--- src/rtl/spike_latency_decoder_if.sv ---
// Single-beat AXI-stream carrying the decoded time-to-first-spike result.
`timescale 1ns/1ps
interface spike_latency_decoder_if #(
    parameter int unsigned DW = 10
) ();
    logic          tvalid;
    logic          tready;
    logic          tlast;
    logic [DW-1:0] tdata;

    modport master (output tvalid, output tdata, output tlast, input  tready);
    modport slave  (input  tvalid, input  tdata, input  tlast, output tready);
endinterface

--- src/rtl/spike_latency_decoder.sv ---
// Time-to-first-spike winner decoder: collects neuron first-spike latencies for one window,
// scans them one neuron per cycle, emits {timeout, min_latency, winner}, then pulses neuron_reset.
`timescale 1ns/1ps
module spike_latency_decoder #(
    parameter int unsigned N  = 10,
    parameter int unsigned TS = 16,
    parameter int unsigned TW = $clog2(TS + 1),
    parameter int unsigned IW = (N > 1) ? $clog2(N) : 1
) (
    input  logic                    clk,
    input  logic                    reset,
    input  logic                    start,
    input  logic                    time_step,
    input  logic [N-1:0]            in_tvalid,
    input  logic [N*TW-1:0]         in_tdata,
    spike_latency_decoder_if.master out_axis,
    output logic                    neuron_reset,
    output logic                    busy
);
    localparam int unsigned DW = 1 + TW + IW;

    typedef enum logic [2:0] {
        S_IDLE,
        S_COLLECT,
        S_SCAN,
        S_OUTPUT,
        S_CLEAR
    } state_e;

    state_e          state_q;
    logic [TW-1:0]   ts_q;
    logic [N-1:0]    snap_v_q;
    logic [TW-1:0]   snap_lat_q [N];
    logic [IW-1:0]   idx_q;
    logic [TW-1:0]   best_q;
    logic [IW-1:0]   win_q;
    logic [DW-1:0]   tdata_q;
    logic            tvalid_q;
    logic            nreset_q;
    logic            busy_q;

    logic [TW-1:0]   in_lat_c [N];
    logic            capture_c;
    logic            take_c;
    logic [TW-1:0]   best_d;
    logic [IW-1:0]   win_d;

    // Unpack the flat neuron latency bus.
    always_comb begin
        for (int i = 0; i < N; i++) begin
            in_lat_c[i] = in_tdata[i*TW +: TW];
        end
    end

    // Window closes when every neuron has fired or the registered step count hit the limit.
    assign capture_c = (&in_tvalid) || (ts_q == TW'(TS));

    // Strict less-than keeps the earliest index on ties.
    always_comb begin
        take_c = snap_v_q[idx_q] && (snap_lat_q[idx_q] < best_q);
        best_d = take_c ? snap_lat_q[idx_q] : best_q;
        win_d  = take_c ? idx_q : win_q;
    end

    always_ff @(posedge clk or posedge reset) begin
        if (reset) begin
            state_q  <= S_IDLE;
            ts_q     <= '0;
            snap_v_q <= '0;
            for (int i = 0; i < N; i++) begin
                snap_lat_q[i] <= '0;
            end
            idx_q    <= '0;
            best_q   <= '0;
            win_q    <= '0;
            tdata_q  <= '0;
            tvalid_q <= 1'b0;
            nreset_q <= 1'b0;
            busy_q   <= 1'b0;
        end else begin
            nreset_q <= 1'b0;
            case (state_q)
                S_IDLE: begin
                    if (start) begin
                        state_q <= S_COLLECT;
                        ts_q    <= '0;
                        busy_q  <= 1'b1;
                    end
                end
                S_COLLECT: begin
                    if (capture_c) begin
                        state_q  <= S_SCAN;
                        snap_v_q <= in_tvalid;
                        for (int i = 0; i < N; i++) begin
                            snap_lat_q[i] <= in_lat_c[i];
                        end
                        idx_q  <= '0;
                        best_q <= '1;
                        win_q  <= '0;
                    end else if (time_step && (ts_q != TW'(TS))) begin
                        ts_q <= ts_q + TW'(1);
                    end
                end
                S_SCAN: begin
                    best_q <= best_d;
                    win_q  <= win_d;
                    if (idx_q == IW'(N - 1)) begin
                        // With no valid neuron best/winner stay at their all-ones/zero defaults.
                        state_q  <= S_OUTPUT;
                        tvalid_q <= 1'b1;
                        tdata_q  <= {~(|snap_v_q), best_d, win_d};
                    end else begin
                        idx_q <= idx_q + IW'(1);
                    end
                end
                S_OUTPUT: begin
                    if (out_axis.tready) begin
                        state_q  <= S_CLEAR;
                        tvalid_q <= 1'b0;
                        nreset_q <= 1'b1;
                    end
                end
                S_CLEAR: begin
                    state_q <= S_IDLE;
                    busy_q  <= 1'b0;
                end
                default: begin
                    state_q <= S_IDLE;
                    busy_q  <= 1'b0;
                end
            endcase
        end
    end

    assign out_axis.tvalid = tvalid_q;
    assign out_axis.tdata  = tdata_q;
    assign out_axis.tlast  = tvalid_q;
    assign neuron_reset    = nreset_q;
    assign busy            = busy_q;
endmodule

--- src/flat_wrapper.sv ---
// flat-port wrapper written by rule: the top's interface ports become plain ports
module spike_latency_decoder_flat 
#(
    parameter int unsigned N  = 10,
    parameter int unsigned TS = 16,
    parameter int unsigned TW = $clog2(TS + 1),
    parameter int unsigned IW = (N > 1) ? $clog2(N) : 1
)
  (clk, reset, start, time_step, in_tvalid, in_tdata, neuron_reset, busy, out_axis_tvalid, out_axis_tdata, out_axis_tlast, out_axis_tready);
  spike_latency_decoder_if #(.DW((1 + TW + IW))) out_axis_i ();
  input  logic clk;
  input  logic reset;
  input  logic start;
  input  logic time_step;
  input  logic [N-1:0] in_tvalid;
  input  logic [N*TW-1:0] in_tdata;
  output logic neuron_reset;
  output logic busy;
  output wire logic [$bits(out_axis_i.tvalid)-1:0] out_axis_tvalid;
  output wire logic [$bits(out_axis_i.tdata)-1:0] out_axis_tdata;
  output wire logic [$bits(out_axis_i.tlast)-1:0] out_axis_tlast;
  input wire logic [$bits(out_axis_i.tready)-1:0] out_axis_tready;
  assign out_axis_tvalid = out_axis_i.tvalid;
  assign out_axis_tdata = out_axis_i.tdata;
  assign out_axis_tlast = out_axis_i.tlast;
  assign out_axis_i.tready = out_axis_tready;
  spike_latency_decoder #(.N(N), .TS(TS), .TW(TW), .IW(IW)) u_core (.clk(clk), .reset(reset), .start(start), .time_step(time_step), .in_tvalid(in_tvalid), .in_tdata(in_tdata), .out_axis(out_axis_i), .neuron_reset(neuron_reset), .busy(busy));
endmodule
--- config.mk ---
export PLATFORM = asap7
export DESIGN_NAME = spike_latency_decoder_flat
export DESIGN_NICKNAME = d
export VERILOG_FILES = /design/src/rtl/spike_latency_decoder_if.sv /design/src/rtl/spike_latency_decoder.sv /design/src/flat_wrapper.sv
export SDC_FILE = /design/constraint.sdc
export NUM_CORES = 1
export LEC_CHECK = 0
export ABC_AREA = 1
export BUFFER_PORTS_ARGS = -buffer_cell BUFx2_ASAP7_75t_R
export CELL_PAD_IN_SITES_DETAIL_PLACEMENT = 1
export CELL_PAD_IN_SITES_GLOBAL_PLACEMENT = 1
export CORE_ASPECT_RATIO = 1.1
export CORE_MARGIN = 1
export CORE_UTILIZATION = 47
export CORNER = BC
export DETAILED_ROUTE_END_ITERATION = 8
export PLACE_DENSITY_LB_ADDON = 0.1
export REMOVE_ABC_BUFFERS = 1
export SYNTH_ARGS = -nofsm -noshare
export SYNTH_HDL_FRONTEND = slang
export SYNTH_SLANG_ARGS = --single-unit
--- constraint.sdc ---
# times in ps, capacitances in fF
create_clock -name clk -period 280 [get_ports clk]
set_input_delay 14 -clock clk [delete_from_list [all_inputs] [get_ports clk]]
set_output_delay 14 -clock clk [all_outputs]
set_load 1 [all_outputs]
==> impl_metrics.env, run 1 <==
export IMPL_vias=6515
export IMPL_path_cells="BUFx10 > INVx6 > BUFx12f > BUFx6f > NOR2x1 > AO21x1 > NAND2x1 > OAI21x1 > NOR2x1 > NOR2x1 > NOR3x1 > OAI21x1 > BUFx3 > NAND2x1 > NAND2x1 > AOI21x1"
export IMPL_first_pass_iters=3
export IMPL_n_fill_cell=1306
export IMPL_clk_latency_ps=50
export IMPL_coreArea_um2=161
export IMPL_place_ws_ps=-8.61
export IMPL_area_growth_pct=36.4
export IMPL_core_rowCount=49
export IMPL_start_util=0.478
export IMPL_gp_congestion=0.556
export IMPL_fin_skew_ps=3.61
export IMPL_min_path_type="in2reg"
export IMPL_htreeDepth=3
export IMPL_yosysTopAreaCell="DFFASRHQNx1"
export IMPL_dpl_hpwl_um=1230
export IMPL_hold_start="time_step"
export IMPL_routed_wl_um=2090
export IMPL_multiInputGateArea_um2=35.5
export IMPL_wl_per_cell_um=2.06
export IMPL_drv_cap=0
export IMPL_chipWidth_um=14.2
export IMPL_p_leak_nw=55.6
export IMPL_drive_above_1_share=0.365
export IMPL_final_net_count=979
export IMPL_cp_num_buf_inv=5
export IMPL_regToRegStartpoint="u_core.idx_q[0]$_DFFE_PP0P_"
export IMPL_status="finished, final reports clean"
export IMPL_clock_sinks=94
export IMPL_numCtsBuffers=9
export IMPL_irDropWorstVdd_uv=6610
export IMPL_ys_types=32
export IMPL_fin_crit_sh=0.994
export IMPL_die_h_um=15.4
export IMPL_cpLargestDelayFamily="buffers and inverters"
export IMPL_path_clk_slew_ps=20
export IMPL_drc=0
export IMPL_pin_count=79
export IMPL_grt_overflow=0
export IMPL_via_per_inst=6.41
export IMPL_grt_pass1_vias=6329
export IMPL_cts_buffer_depth=2
export IMPL_yosysSeqAreaShare=0.464
export IMPL_startpoint="u_core.idx_q[0]$_DFFE_PP0P_"
export IMPL_slew_violations=0
export IMPL_seq_area_um2=35.6
export IMPL_finalHoldViolations=0
export IMPL_cts_tree="done"
export IMPL_synth_area_top_cells="DFFASRHQNx1 46%, AO21x1 9.2%, NAND2x1 7.5%"
export IMPL_fin_area_um2=105
export IMPL_power_density_nw_per_um2=25400
export IMPL_syn_avg_cell_area_um2=0.135
export IMPL_tightest_slew_ps=134
export IMPL_ys_ff_latch=94
export IMPL_cp_end_kind="register"
export IMPL_diodes=0
export IMPL_die_area_um2=219
export IMPL_total_power_mw=2.67
export IMPL_syn_inst=571
export IMPL_cp_required_ps=316
export IMPL_timing_fmax_mhz=3590
export IMPL_synth_top_area_frac=0.464
export IMPL_rsz0062_at_grt="yes"
export IMPL_critical_path_max_stage_delay_ps=53
export IMPL_maxSlewHeadroom=0.581
export IMPL_cp_max_fo=8
export IMPL_period_needed_ps=278
export IMPL_setup_ws_ps=1.77
export IMPL_critPathSlowestCell="DFFASRHQNx1"
export IMPL_synth_area_um2=76.9
export IMPL_io_buffers=78
export IMPL_setup_tns_ps=0
export IMPL_dpl_instance_area_um2=88.9
export IMPL_grt_total_usage=0.115
export IMPL_critPathKind="reg2reg"
export IMPL_setup_viol=0
export IMPL_grt_pass1_wl_um=3170
export IMPL_ys_warn_count=1
export IMPL_fin_util=0.652
export IMPL_antenna_left=0
export IMPL_grt_max_degree=65
export IMPL_cts_root_buf="BUFx4"
export IMPL_crit_path_start_kind="register"
export IMPL_drtIter0Drc=118
export IMPL_cp_arrival_ps=314
-- where the power goes --
group | internal [mW] | total [mW] | switching (mW)
clock network | 0.109 | 0.284 | 0.175
logic | 0.745 | 1.69 | 0.949
registers | 0.579 | 0.687 | 0.108
-- placed cells by master (no fill, tap or decap), types with 4 or more instances in the layout --
master	count
NOR3x1	5
AOI21x1	27
AND2x2	13
BUFx2	229
BUFx6f	14
DFFASRHQNx1	94
AND3x1	52
NAND2x2	17
OA21x2	4
NAND2x1	54
INVx1	79
OR2x2	4
OAI21x1	24
NOR2x1	59
BUFx4	9
AND4x1	5
AO21x1	80
TIEHIx1	94
BUFx3	26
-- worst min-delay path, cell delays in order --
cell,delay (ps)
BUFx2,11
AOI21x1,7
NOR2x1,13
OAI21x1,7
OA21x2,12
-- worst paths after layout --
kind	to	slack [ps]	cells after the start
min reg2reg	u_core.busy$_DFFE_PP0P_	39	1
max reg2reg	u_core.best_q[3]$_DFFE_PP0P_	2	16
min	u_core.ts_q[0]$_DFFE_PP0P_	2	5
max in group asynchronous	u_core.snap_lat_q[28]$_DFFE_PP0P_	187	5
min in group asynchronous	u_core.out_axis.tdata[0]$_DFFE_PP0P_	4	4
max	u_core.best_q[3]$_DFFE_PP0P_	2	16
-- cell type report --
class                      count  share of cell area
sequential                    94               0.340
tap                           98              0.0273
clock buffer                  12              0.0118
tie                           94              0.0392
multi-input combinational    362               0.339
clock inverter                 3             0.00236
inverter                      84              0.0370
timing repair buffer         269               0.203
-- flip-flops by register name, summed over array words and instances, names as in the netlist, 3 cells and up --
signal,flops
u_core.snap_lat_q,50
u_core.out_axis.tdata,10
u_core.snap_v_q,10
u_core.best_q,5
u_core.ts_q,5
u_core.idx_q,4
u_core.win_q,4
u_core.state_q,3
-- Yosys cell counts --
library cell / instances
INVx2: 1
BUFx2: 21
NAND2x1: 66
AOI211x1: 3
OAI21x1: 24
BUFx6f: 5
NAND2x2: 5
INVx3: 1
XOR2x2: 1
AND4x1: 5
INVx1: 80
OR4x1: 1
INVx4: 2
OAI22x1: 1
NOR2x1: 59
AO221x1: 1
NOR2x2: 2
OR2x2: 4
AOI21x1: 27
BUFx3: 3
OA211x2: 2
DFFASRHQNx1: 94
NOR3x1: 5
AND5x1: 1
AO21x1: 81
TIEHIx1: 1
BUFx4f: 2
AND3x1: 52
AND2x2: 14
OA21x2: 4
AO32x1: 2
OR5x1: 1
-- routing by layer --
metal | routed length, um | GRT usage | vias to the layer above
M7 | 0 | 0 | -
M1 | - | - | 2424
M5 | 71 | 0.0353 | 0
M6 | 0 | 0 | 0
M4 | 159 | 0.0223 | 68
M2 | 703 | 0.239 | 3651
M3 | 1160 | 0.260 | 372
-- logic make-up (layout without fill, tap and decap cells) --
| group | after synthesis | count (layout) | share of synthesized area |
|---|---|---|---|
| compound gates | 145 | 145 | 0.192 |
| xor+xnor | 1 | 1 | 0.00209 |
| buf+inv | 115 | 368 | 0.0854 |
| flops | 94 | 94 | 0.464 |
| other cells | 1 | 94 | 0.000569 |
| simple gates | 215 | 216 | 0.257 |
-- what timing repair did --
item	CTS	global route
setup buffers	3	17
setup endpoints to repair	18	18
gates resized for setup	1	30
pin swaps	2	15
hold buffers	145	3
hold endpoints to repair	96	3
gates cloned	0	4
-- through the flow --
step | hold slack [ps] | std cells
final | 1.61 | 1016
after global routing | -0.250 | 1016
after CTS | 0.109 | 992
after detailed placement | 28.9 | 829
after global placement | 28.7 | 829
after floorplan | 15.5 | 633
Note: power is estimated with default switching activity, not from simulation.
==> run 2: changes to the inputs <==
Settings changed: PLACE_DENSITY set to 0.8, PLACE_DENSITY_LB_ADDON 0.1 to unset.
==> run 2 against run 1 <==
Effect of this change:
- cell area shrank 1.3%
- utilization is 0.82 points lower
- clock-buffer cell count stayed put
- sequential power hardly changed
- via count is 1.7% higher
- sequential share of layout area up 0.43 points
- total power is 3.4% lower
- hold slack got worse by 0.87 ps
- largest cell class unchanged
- largest power group unchanged
==> impl_metrics.env, run 2 (synthesized netlist as in run 1, its figures left out) <==
export IMPL_via_per_inst=6.56
export IMPL_total_power_mw=2.57
export IMPL_path_clk_slew_ps=21
export IMPL_period_needed_ps=278
export IMPL_wl_per_cell_um=2.22
export IMPL_drtIter0Drc=116
export IMPL_tightest_slew_ps=152
export IMPL_power_density_nw_per_um2=24900
export IMPL_status="finished, final reports clean"
export IMPL_cts_tree="done"
export IMPL_antenna_left=0
export IMPL_drive_above_1_share=0.348
export IMPL_p_sw_frac=0.464
export IMPL_routed_wl_um=2250
export IMPL_fin_skew_ps=4.01
export IMPL_p_leak_nw=54.2
export IMPL_cp_required_ps=316
export IMPL_min_path_type="in2async"
export IMPL_critical_path_max_stage_delay_ps=48
export IMPL_cts_buffer_depth=2
export IMPL_crit_path_start_kind="register"
export IMPL_grtUsagem2=0.248
export IMPL_chipWidth_um=14.2
export IMPL_p_comb_frac=0.606
export IMPL_vias=6626
export IMPL_die_h_um=15.4
export IMPL_final_net_count=972
export IMPL_path_cells="BUFx6f > INVx8 > NAND2x2 > OAI21x1 > NOR3x1 > OAI21x1 > NAND2x2 > NAND2x2 > INVx1 > AOI21x1 > AOI21x1 > BUFx3 > NAND2x1 > NAND2x1 > AOI21x1"
export IMPL_p_int_mw=1.38
export IMPL_pwr_share_seq=0.266
export IMPL_finalHoldViolations=0
export IMPL_cts_root_buf="BUFx4"
export IMPL_pin_count=79
export IMPL_clockPowerShare=0.128
export IMPL_clk_latency_ps=51
export IMPL_timing_fmax_mhz=3600
export IMPL_numCtsBuffers=9
export IMPL_drv_cap=0
export IMPL_htreeDepth=3
export IMPL_diodes=0
export IMPL_cp_max_fo=12
export IMPL_cp_arrival_ps=314
export IMPL_grt_use_m4=0.0255
export IMPL_drc=0
export IMPL_dpl_hpwl_um=1260
export IMPL_regMostFlops="u_core.snap_lat_q"
export IMPL_clock_sinks=94
export IMPL_slew_violations=0
export IMPL_cp_end_kind="register"
export IMPL_grt_max_degree=45
export IMPL_fin_util=0.644
export IMPL_m3_usage=0.249
export IMPL_gp_congestion=0.569
export IMPL_area_growth_pct=34.7
export IMPL_switching_power_mw=1.19
export IMPL_core_rowCount=49
export IMPL_layout_commonest_cell="BUFx2"
export IMPL_grt_pass1_vias=6369
export IMPL_io_buffers=78
export IMPL_start_util=0.478
export IMPL_fin_crit_sh=0.993
export IMPL_layout_common_cells="225 x BUFx2, 94 x DFFASRHQNx1, 94 x TIEHIx1, 81 x AO21x1, 79 x INVx1"
export IMPL_rsz0062_at_grt="yes"
export IMPL_setup_viol=0
export IMPL_first_pass_iters=3
export IMPL_critPathSlowestCell="DFFASRHQNx1"
export IMPL_coreArea_um2=161
export IMPL_grt_busiest_layer="M3"
export IMPL_n_fill_cell=1324
export IMPL_grt_pass1_wl_um=3180
export IMPL_irDropWorstVdd_uv=6490
export IMPL_largest_reg_flops=50
export IMPL_grt_total_usage=0.114
export IMPL_critPathKind="reg2reg"
export IMPL_maxSlewHeadroom=0.525
export IMPL_grt_overflow=0
export IMPL_die_area_um2=219
==> run 2: changes by cell type in the layout (fill, tap and decap cells not counted), sizes merged <==
| cell | previous run | this run |
|---|---|---|
| BUF | 281 | 274 |
| INV | 87 | 88 |
==> run 2: cell type report <==
class	count	area (um^2)	share of cell area
clock buffers	12	1.56	0.0151
clock inverters	4	0.321	0.00310
inverters	84	3.91	0.0377
multi-input cells	362	34.8	0.336
flip-flops and latches	94	35.6	0.344
well taps	98	2.86	0.0276
tie cells	94	4.11	0.0397
repair buffers	262	20.3	0.196
==> run 2: critical path, delay by kind of cell, from the launching register on <==
| family | cells | cell delay [ps] |
|---|---|---|
| and+or+nand+nor | 6 | 73 |
| buffers and inverters | 4 | 62 |
| AOI/OAI and AO/OA | 5 | 73 |
| DFF | 1 | 48 |
==> run 2: path summary, 6_finish.rpt <==
check	cells past startpoint	from	slack, ps	to
worst max-delay path	15	u_core.idx_q[1]$_DFFE_PP0P_	2	u_core.out_axis.tdata[6]$_DFFE_PP0P_
worst min-delay path	3	reset	0.7	u_core.out_axis.tdata[5]$_DFFE_PP0P_
worst max register to register	15	u_core.idx_q[1]$_DFFE_PP0P_	2	u_core.out_axis.tdata[6]$_DFFE_PP0P_
worst min register to register	1	u_core.out_axis.tlast$_DFFE_PP0P_	39	u_core.out_axis.tlast$_DFFE_PP0P_
max in group asynchronous	4	reset	196	u_core.snap_lat_q[15]$_DFFE_PP0P_
min in group clk	4	in_tvalid[1]	1	u_core.snap_v_q[1]$_DFFE_PP0P_
==> run 2: what timing repair did <==
action	4_1_cts	5_1_grt
endpoints found under the setup margin	18	18
setup buffers	5	14
hold buffers	147	0
gates cloned	0	2
resized for setup	1	10
pin swaps	3	13
hold endpoints to repair	104	0
==> run 2: per-stage QoR <==
stage / setup TNS [ps] / setup slack [ps] / std cells / hold slack, ps / cell area, um^2
2_1_floorplan: -7224 / -220 / 633 / 15.5 / 78.2
3_3_place_gp: -139 / -8.26 / 826 / 28.7 / 88.4
3_5_place_dp: -247 / -15.8 / 826 / 28.9 / 88.4
4_1_cts: 0 / 3.84 / 994 / 0.120 / 102
5_1_grt: -125 / -8.70 / 1010 / -1.09 / 104
6_report: 0 / 2.05 / 1010 / 0.733 / 104
==> run 2: per-layer routing <==
| metal | wire length [um] | share of wire |
|---|---|---|
| M2 | 703 | 0.31 |
| M5 | 87 | 0.039 |
| M3 | 1260 | 0.56 |
| M4 | 200 | 0.089 |
| M7 | 0 | 0 |
| M6 | 0 | 0 |
==> run 2: power groups by stage <==
stage / logic (mW) / clock network (mW) / registers, mW
after CTS: 1.43 / 0.330 / 0.681
after global placement: 1.26 / 0 / 0.698
after detailed placement: 1.29 / 0 / 0.701
final: 1.56 / 0.330 / 0.685
after floorplan: 1.03 / 0 / 0.737
after global routing: 1.63 / 0.344 / 0.691
==> run 3: changes to the inputs <==
Settings changed: CORE_ASPECT_RATIO 1.1 to 2.
==> run 3 against run 2 <==
Effect of this change:
- setup slack better by 0.36 ps
- wire length increased by 0.22%
- combinational power is essentially flat
- clock power barely moved
- cell area is 1.2% higher
- cell count up 3.8%
- critical path type unchanged
- critical endpoint is now u_core.out_axis.tdata[5]$_DFFE_PP0P_
- largest power group unchanged
==> impl_metrics.env, run 3 (synthesized netlist as in run 1, its figures left out) <==
export IMPL_first_pass_iters=4
export IMPL_critical_path_max_stage_delay_ps=51
export IMPL_r2r_end="u_core.out_axis.tdata[5]$_DFFE_PP0P_"
export IMPL_fin_skew_ps=3.65
export IMPL_routed_wl_um=2250
export IMPL_dr_wl_m4_um=131
export IMPL_cpLargestDelayFamily="buffers and inverters"
export IMPL_clk_latency_ps=50
export IMPL_min_path_type="in2async"
export IMPL_grt_max_degree=45
export IMPL_grt_total_usage=0.124
export IMPL_critPathKind="reg2reg"
export IMPL_largest_reg_flops=50
export IMPL_diodes=0
export IMPL_final_net_count=976
export IMPL_fin_util=0.656
export IMPL_drive_above_1_share=0.354
export IMPL_r2r_setup_slack_ps=2
export IMPL_io_buffers=78
export IMPL_multiInputGateArea_um2=34.8
export IMPL_crit_path_start_kind="register"
export IMPL_clockPowerShare=0.127
export IMPL_tightest_slew_ps=117
export IMPL_vias=6456
export IMPL_cts_tree="done"
export IMPL_route_m3_wl_um=1380
export IMPL_slew_violations=0
export IMPL_layout_common_cells="229 x BUFx2, 94 x DFFASRHQNx1, 94 x TIEHIx1, 81 x AO21x1, 79 x INVx1"
export IMPL_finalHoldViolations=0
export IMPL_switching_power_mw=1.19
export IMPL_via_per_inst=6.16
export IMPL_rsz0062_at_grt="yes"
export IMPL_fin_crit_sh=0.991
export IMPL_setup_viol=0
export IMPL_grt_pass1_wl_um=3430
export IMPL_cts_root_buf="BUFx4"
export IMPL_setup_tns_ps=0
export IMPL_clock_sinks=94
export IMPL_pin_count=79
export IMPL_chipWidth_um=11.0
export IMPL_drtIter0Drc=112
export IMPL_cp_num_buf_inv=5
export IMPL_area_growth_pct=36.3
export IMPL_dp_cells=865
export IMPL_maxSlewHeadroom=0.634
export IMPL_grt_pass1_vias=6720
export IMPL_layout_commonest_cell="BUFx2"
export IMPL_p_int_mw=1.41
export IMPL_wl_per_cell_um=2.15
export IMPL_drv_cap=0
export IMPL_period_needed_ps=278
export IMPL_die_area_um2=222
export IMPL_setup_ws_ps=2.41
export IMPL_cp_required_ps=316
export IMPL_p_leak_nw=54.5
export IMPL_path_clk_slew_ps=21
export IMPL_cp_max_fo=7
export IMPL_p_sw_frac=0.458
export IMPL_seq_area_um2=35.6
export IMPL_core_rowCount=66
export IMPL_p_comb_frac=0.607
export IMPL_drc=0
export IMPL_htreeDepth=3
export IMPL_die_h_um=20.1
export IMPL_timing_fmax_mhz=3600
export IMPL_place_ws_ps=-4.57
export IMPL_coreArea_um2=160
export IMPL_gp_congestion=0.587
export IMPL_regToRegStartpoint="u_core.idx_q[0]$_DFFE_PP0P_"
export IMPL_critPathSlowestCell="DFFASRHQNx1"
export IMPL_cp_arrival_ps=314
export IMPL_reg2reg_depth=16
export IMPL_grt_overflow=0
export IMPL_path_cells="BUFx6f > NOR2x2 > BUFx6f > AOI21x1 > NAND2x1 > OAI21x1 > OAI21x1 > BUFx3 > BUFx3 > OAI22x1 > AOI21x1 > AOI21x1 > BUFx3 > NAND2x1 > NAND2x1 > AOI21x1"
export IMPL_routedLengthm2_um=644
export IMPL_dpl_hpwl_um=1440
export IMPL_regMostFlops="u_core.snap_lat_q"
export IMPL_status="finished, final reports clean"
export IMPL_n_fill_cell=1353
export IMPL_irDropWorstVdd_uv=9040
export IMPL_numCtsBuffers=9
export IMPL_pwr_share_seq=0.265
export IMPL_power_density_nw_per_um2=24800
export IMPL_cts_buffer_depth=2
export IMPL_crit_top_cell="AOI21x1"
export IMPL_final_cells=1048
export IMPL_start_util=0.481
export IMPL_cp_end_kind="register"
export IMPL_antenna_left=0
run 3: layer usage:
layer / vias to the layer above / GRT usage / part of all wire
M1: 2418 / - / -
M2: 3620 / 0.213 / 0.29
M3: 335 / 0.313 / 0.61
M4: 83 / 0.0234 / 0.058
M5: 0 / 0.0400 / 0.041
M6: 0 / 0 / 0
M7: - / 0 / 0
run 3: worst max-delay path by stage:
stage	startpoint	to	cells after the start
5_1_grt	u_core.idx_q[0]$_DFFE_PP0P_	u_core.best_q[1]$_DFFE_PP0P_	17
2_1_floorplan	u_core.ts_q[2]$_DFFE_PP0P_	u_core.ts_q[4]$_DFFE_PP0P_	10
3_5_place_dp	u_core.idx_q[1]$_DFFE_PP0P_	u_core.out_axis.tdata[2]$_DFFE_PP0P_	14
4_1_cts	u_core.idx_q[1]$_DFFE_PP0P_	u_core.out_axis.tdata[2]$_DFFE_PP0P_	15
3_3_place_gp	u_core.idx_q[1]$_DFFE_PP0P_	u_core.win_q[0]$_DFFE_PP0P_	14
6_report	u_core.idx_q[0]$_DFFE_PP0P_	u_core.out_axis.tdata[5]$_DFFE_PP0P_	16
run 3: power by group through the flow:
stage          Clock (mW)  Combinational [mW]  Sequential, mW
4_1_cts             0.328                1.45           0.686
3_3_place_gp            0                1.32           0.696
3_5_place_dp            0                1.35           0.700
2_1_floorplan           0                1.03           0.737
6_report            0.331                1.58           0.690
5_1_grt             0.344                1.64           0.696
run 3: final cells by class:
class	instances	area share
clock buffers	14	0.0167
well taps	132	0.0367
tie cells	94	0.0393
inverters	84	0.0367
repair buffers	267	0.196
flip-flops and latches	94	0.340
clock inverters	2	0.00139
multi-input cells	361	0.333
run 3: stage by stage:
stage	total power, mW	cell area [um^2]	hold slack [ps]
after floorplan	1.77	78.2	15.5
after detailed placement	2.05	89.9	29.1
final	2.60	105	1.74
after CTS	2.46	103	0.0468
after global placement	2.02	89.9	29.0
after global routing	2.68	105	1.47
run 3: tightest hold or removal path, cell delays in order:
cell   delay, ps
BUFx2         10
BUFx2         12
BUFx2         13
INVx2         30
run 3: what timing repair did:
action / in CTS / in global routing
setup buffers: 2 / 14
cloned: 0 / 1
endpoints found under the setup margin: 18 / 18
resized for setup: 0 / 9
hold buffers: 149 / 1
hold endpoints to repair: 91 / 1
pin swaps: 1 / 15
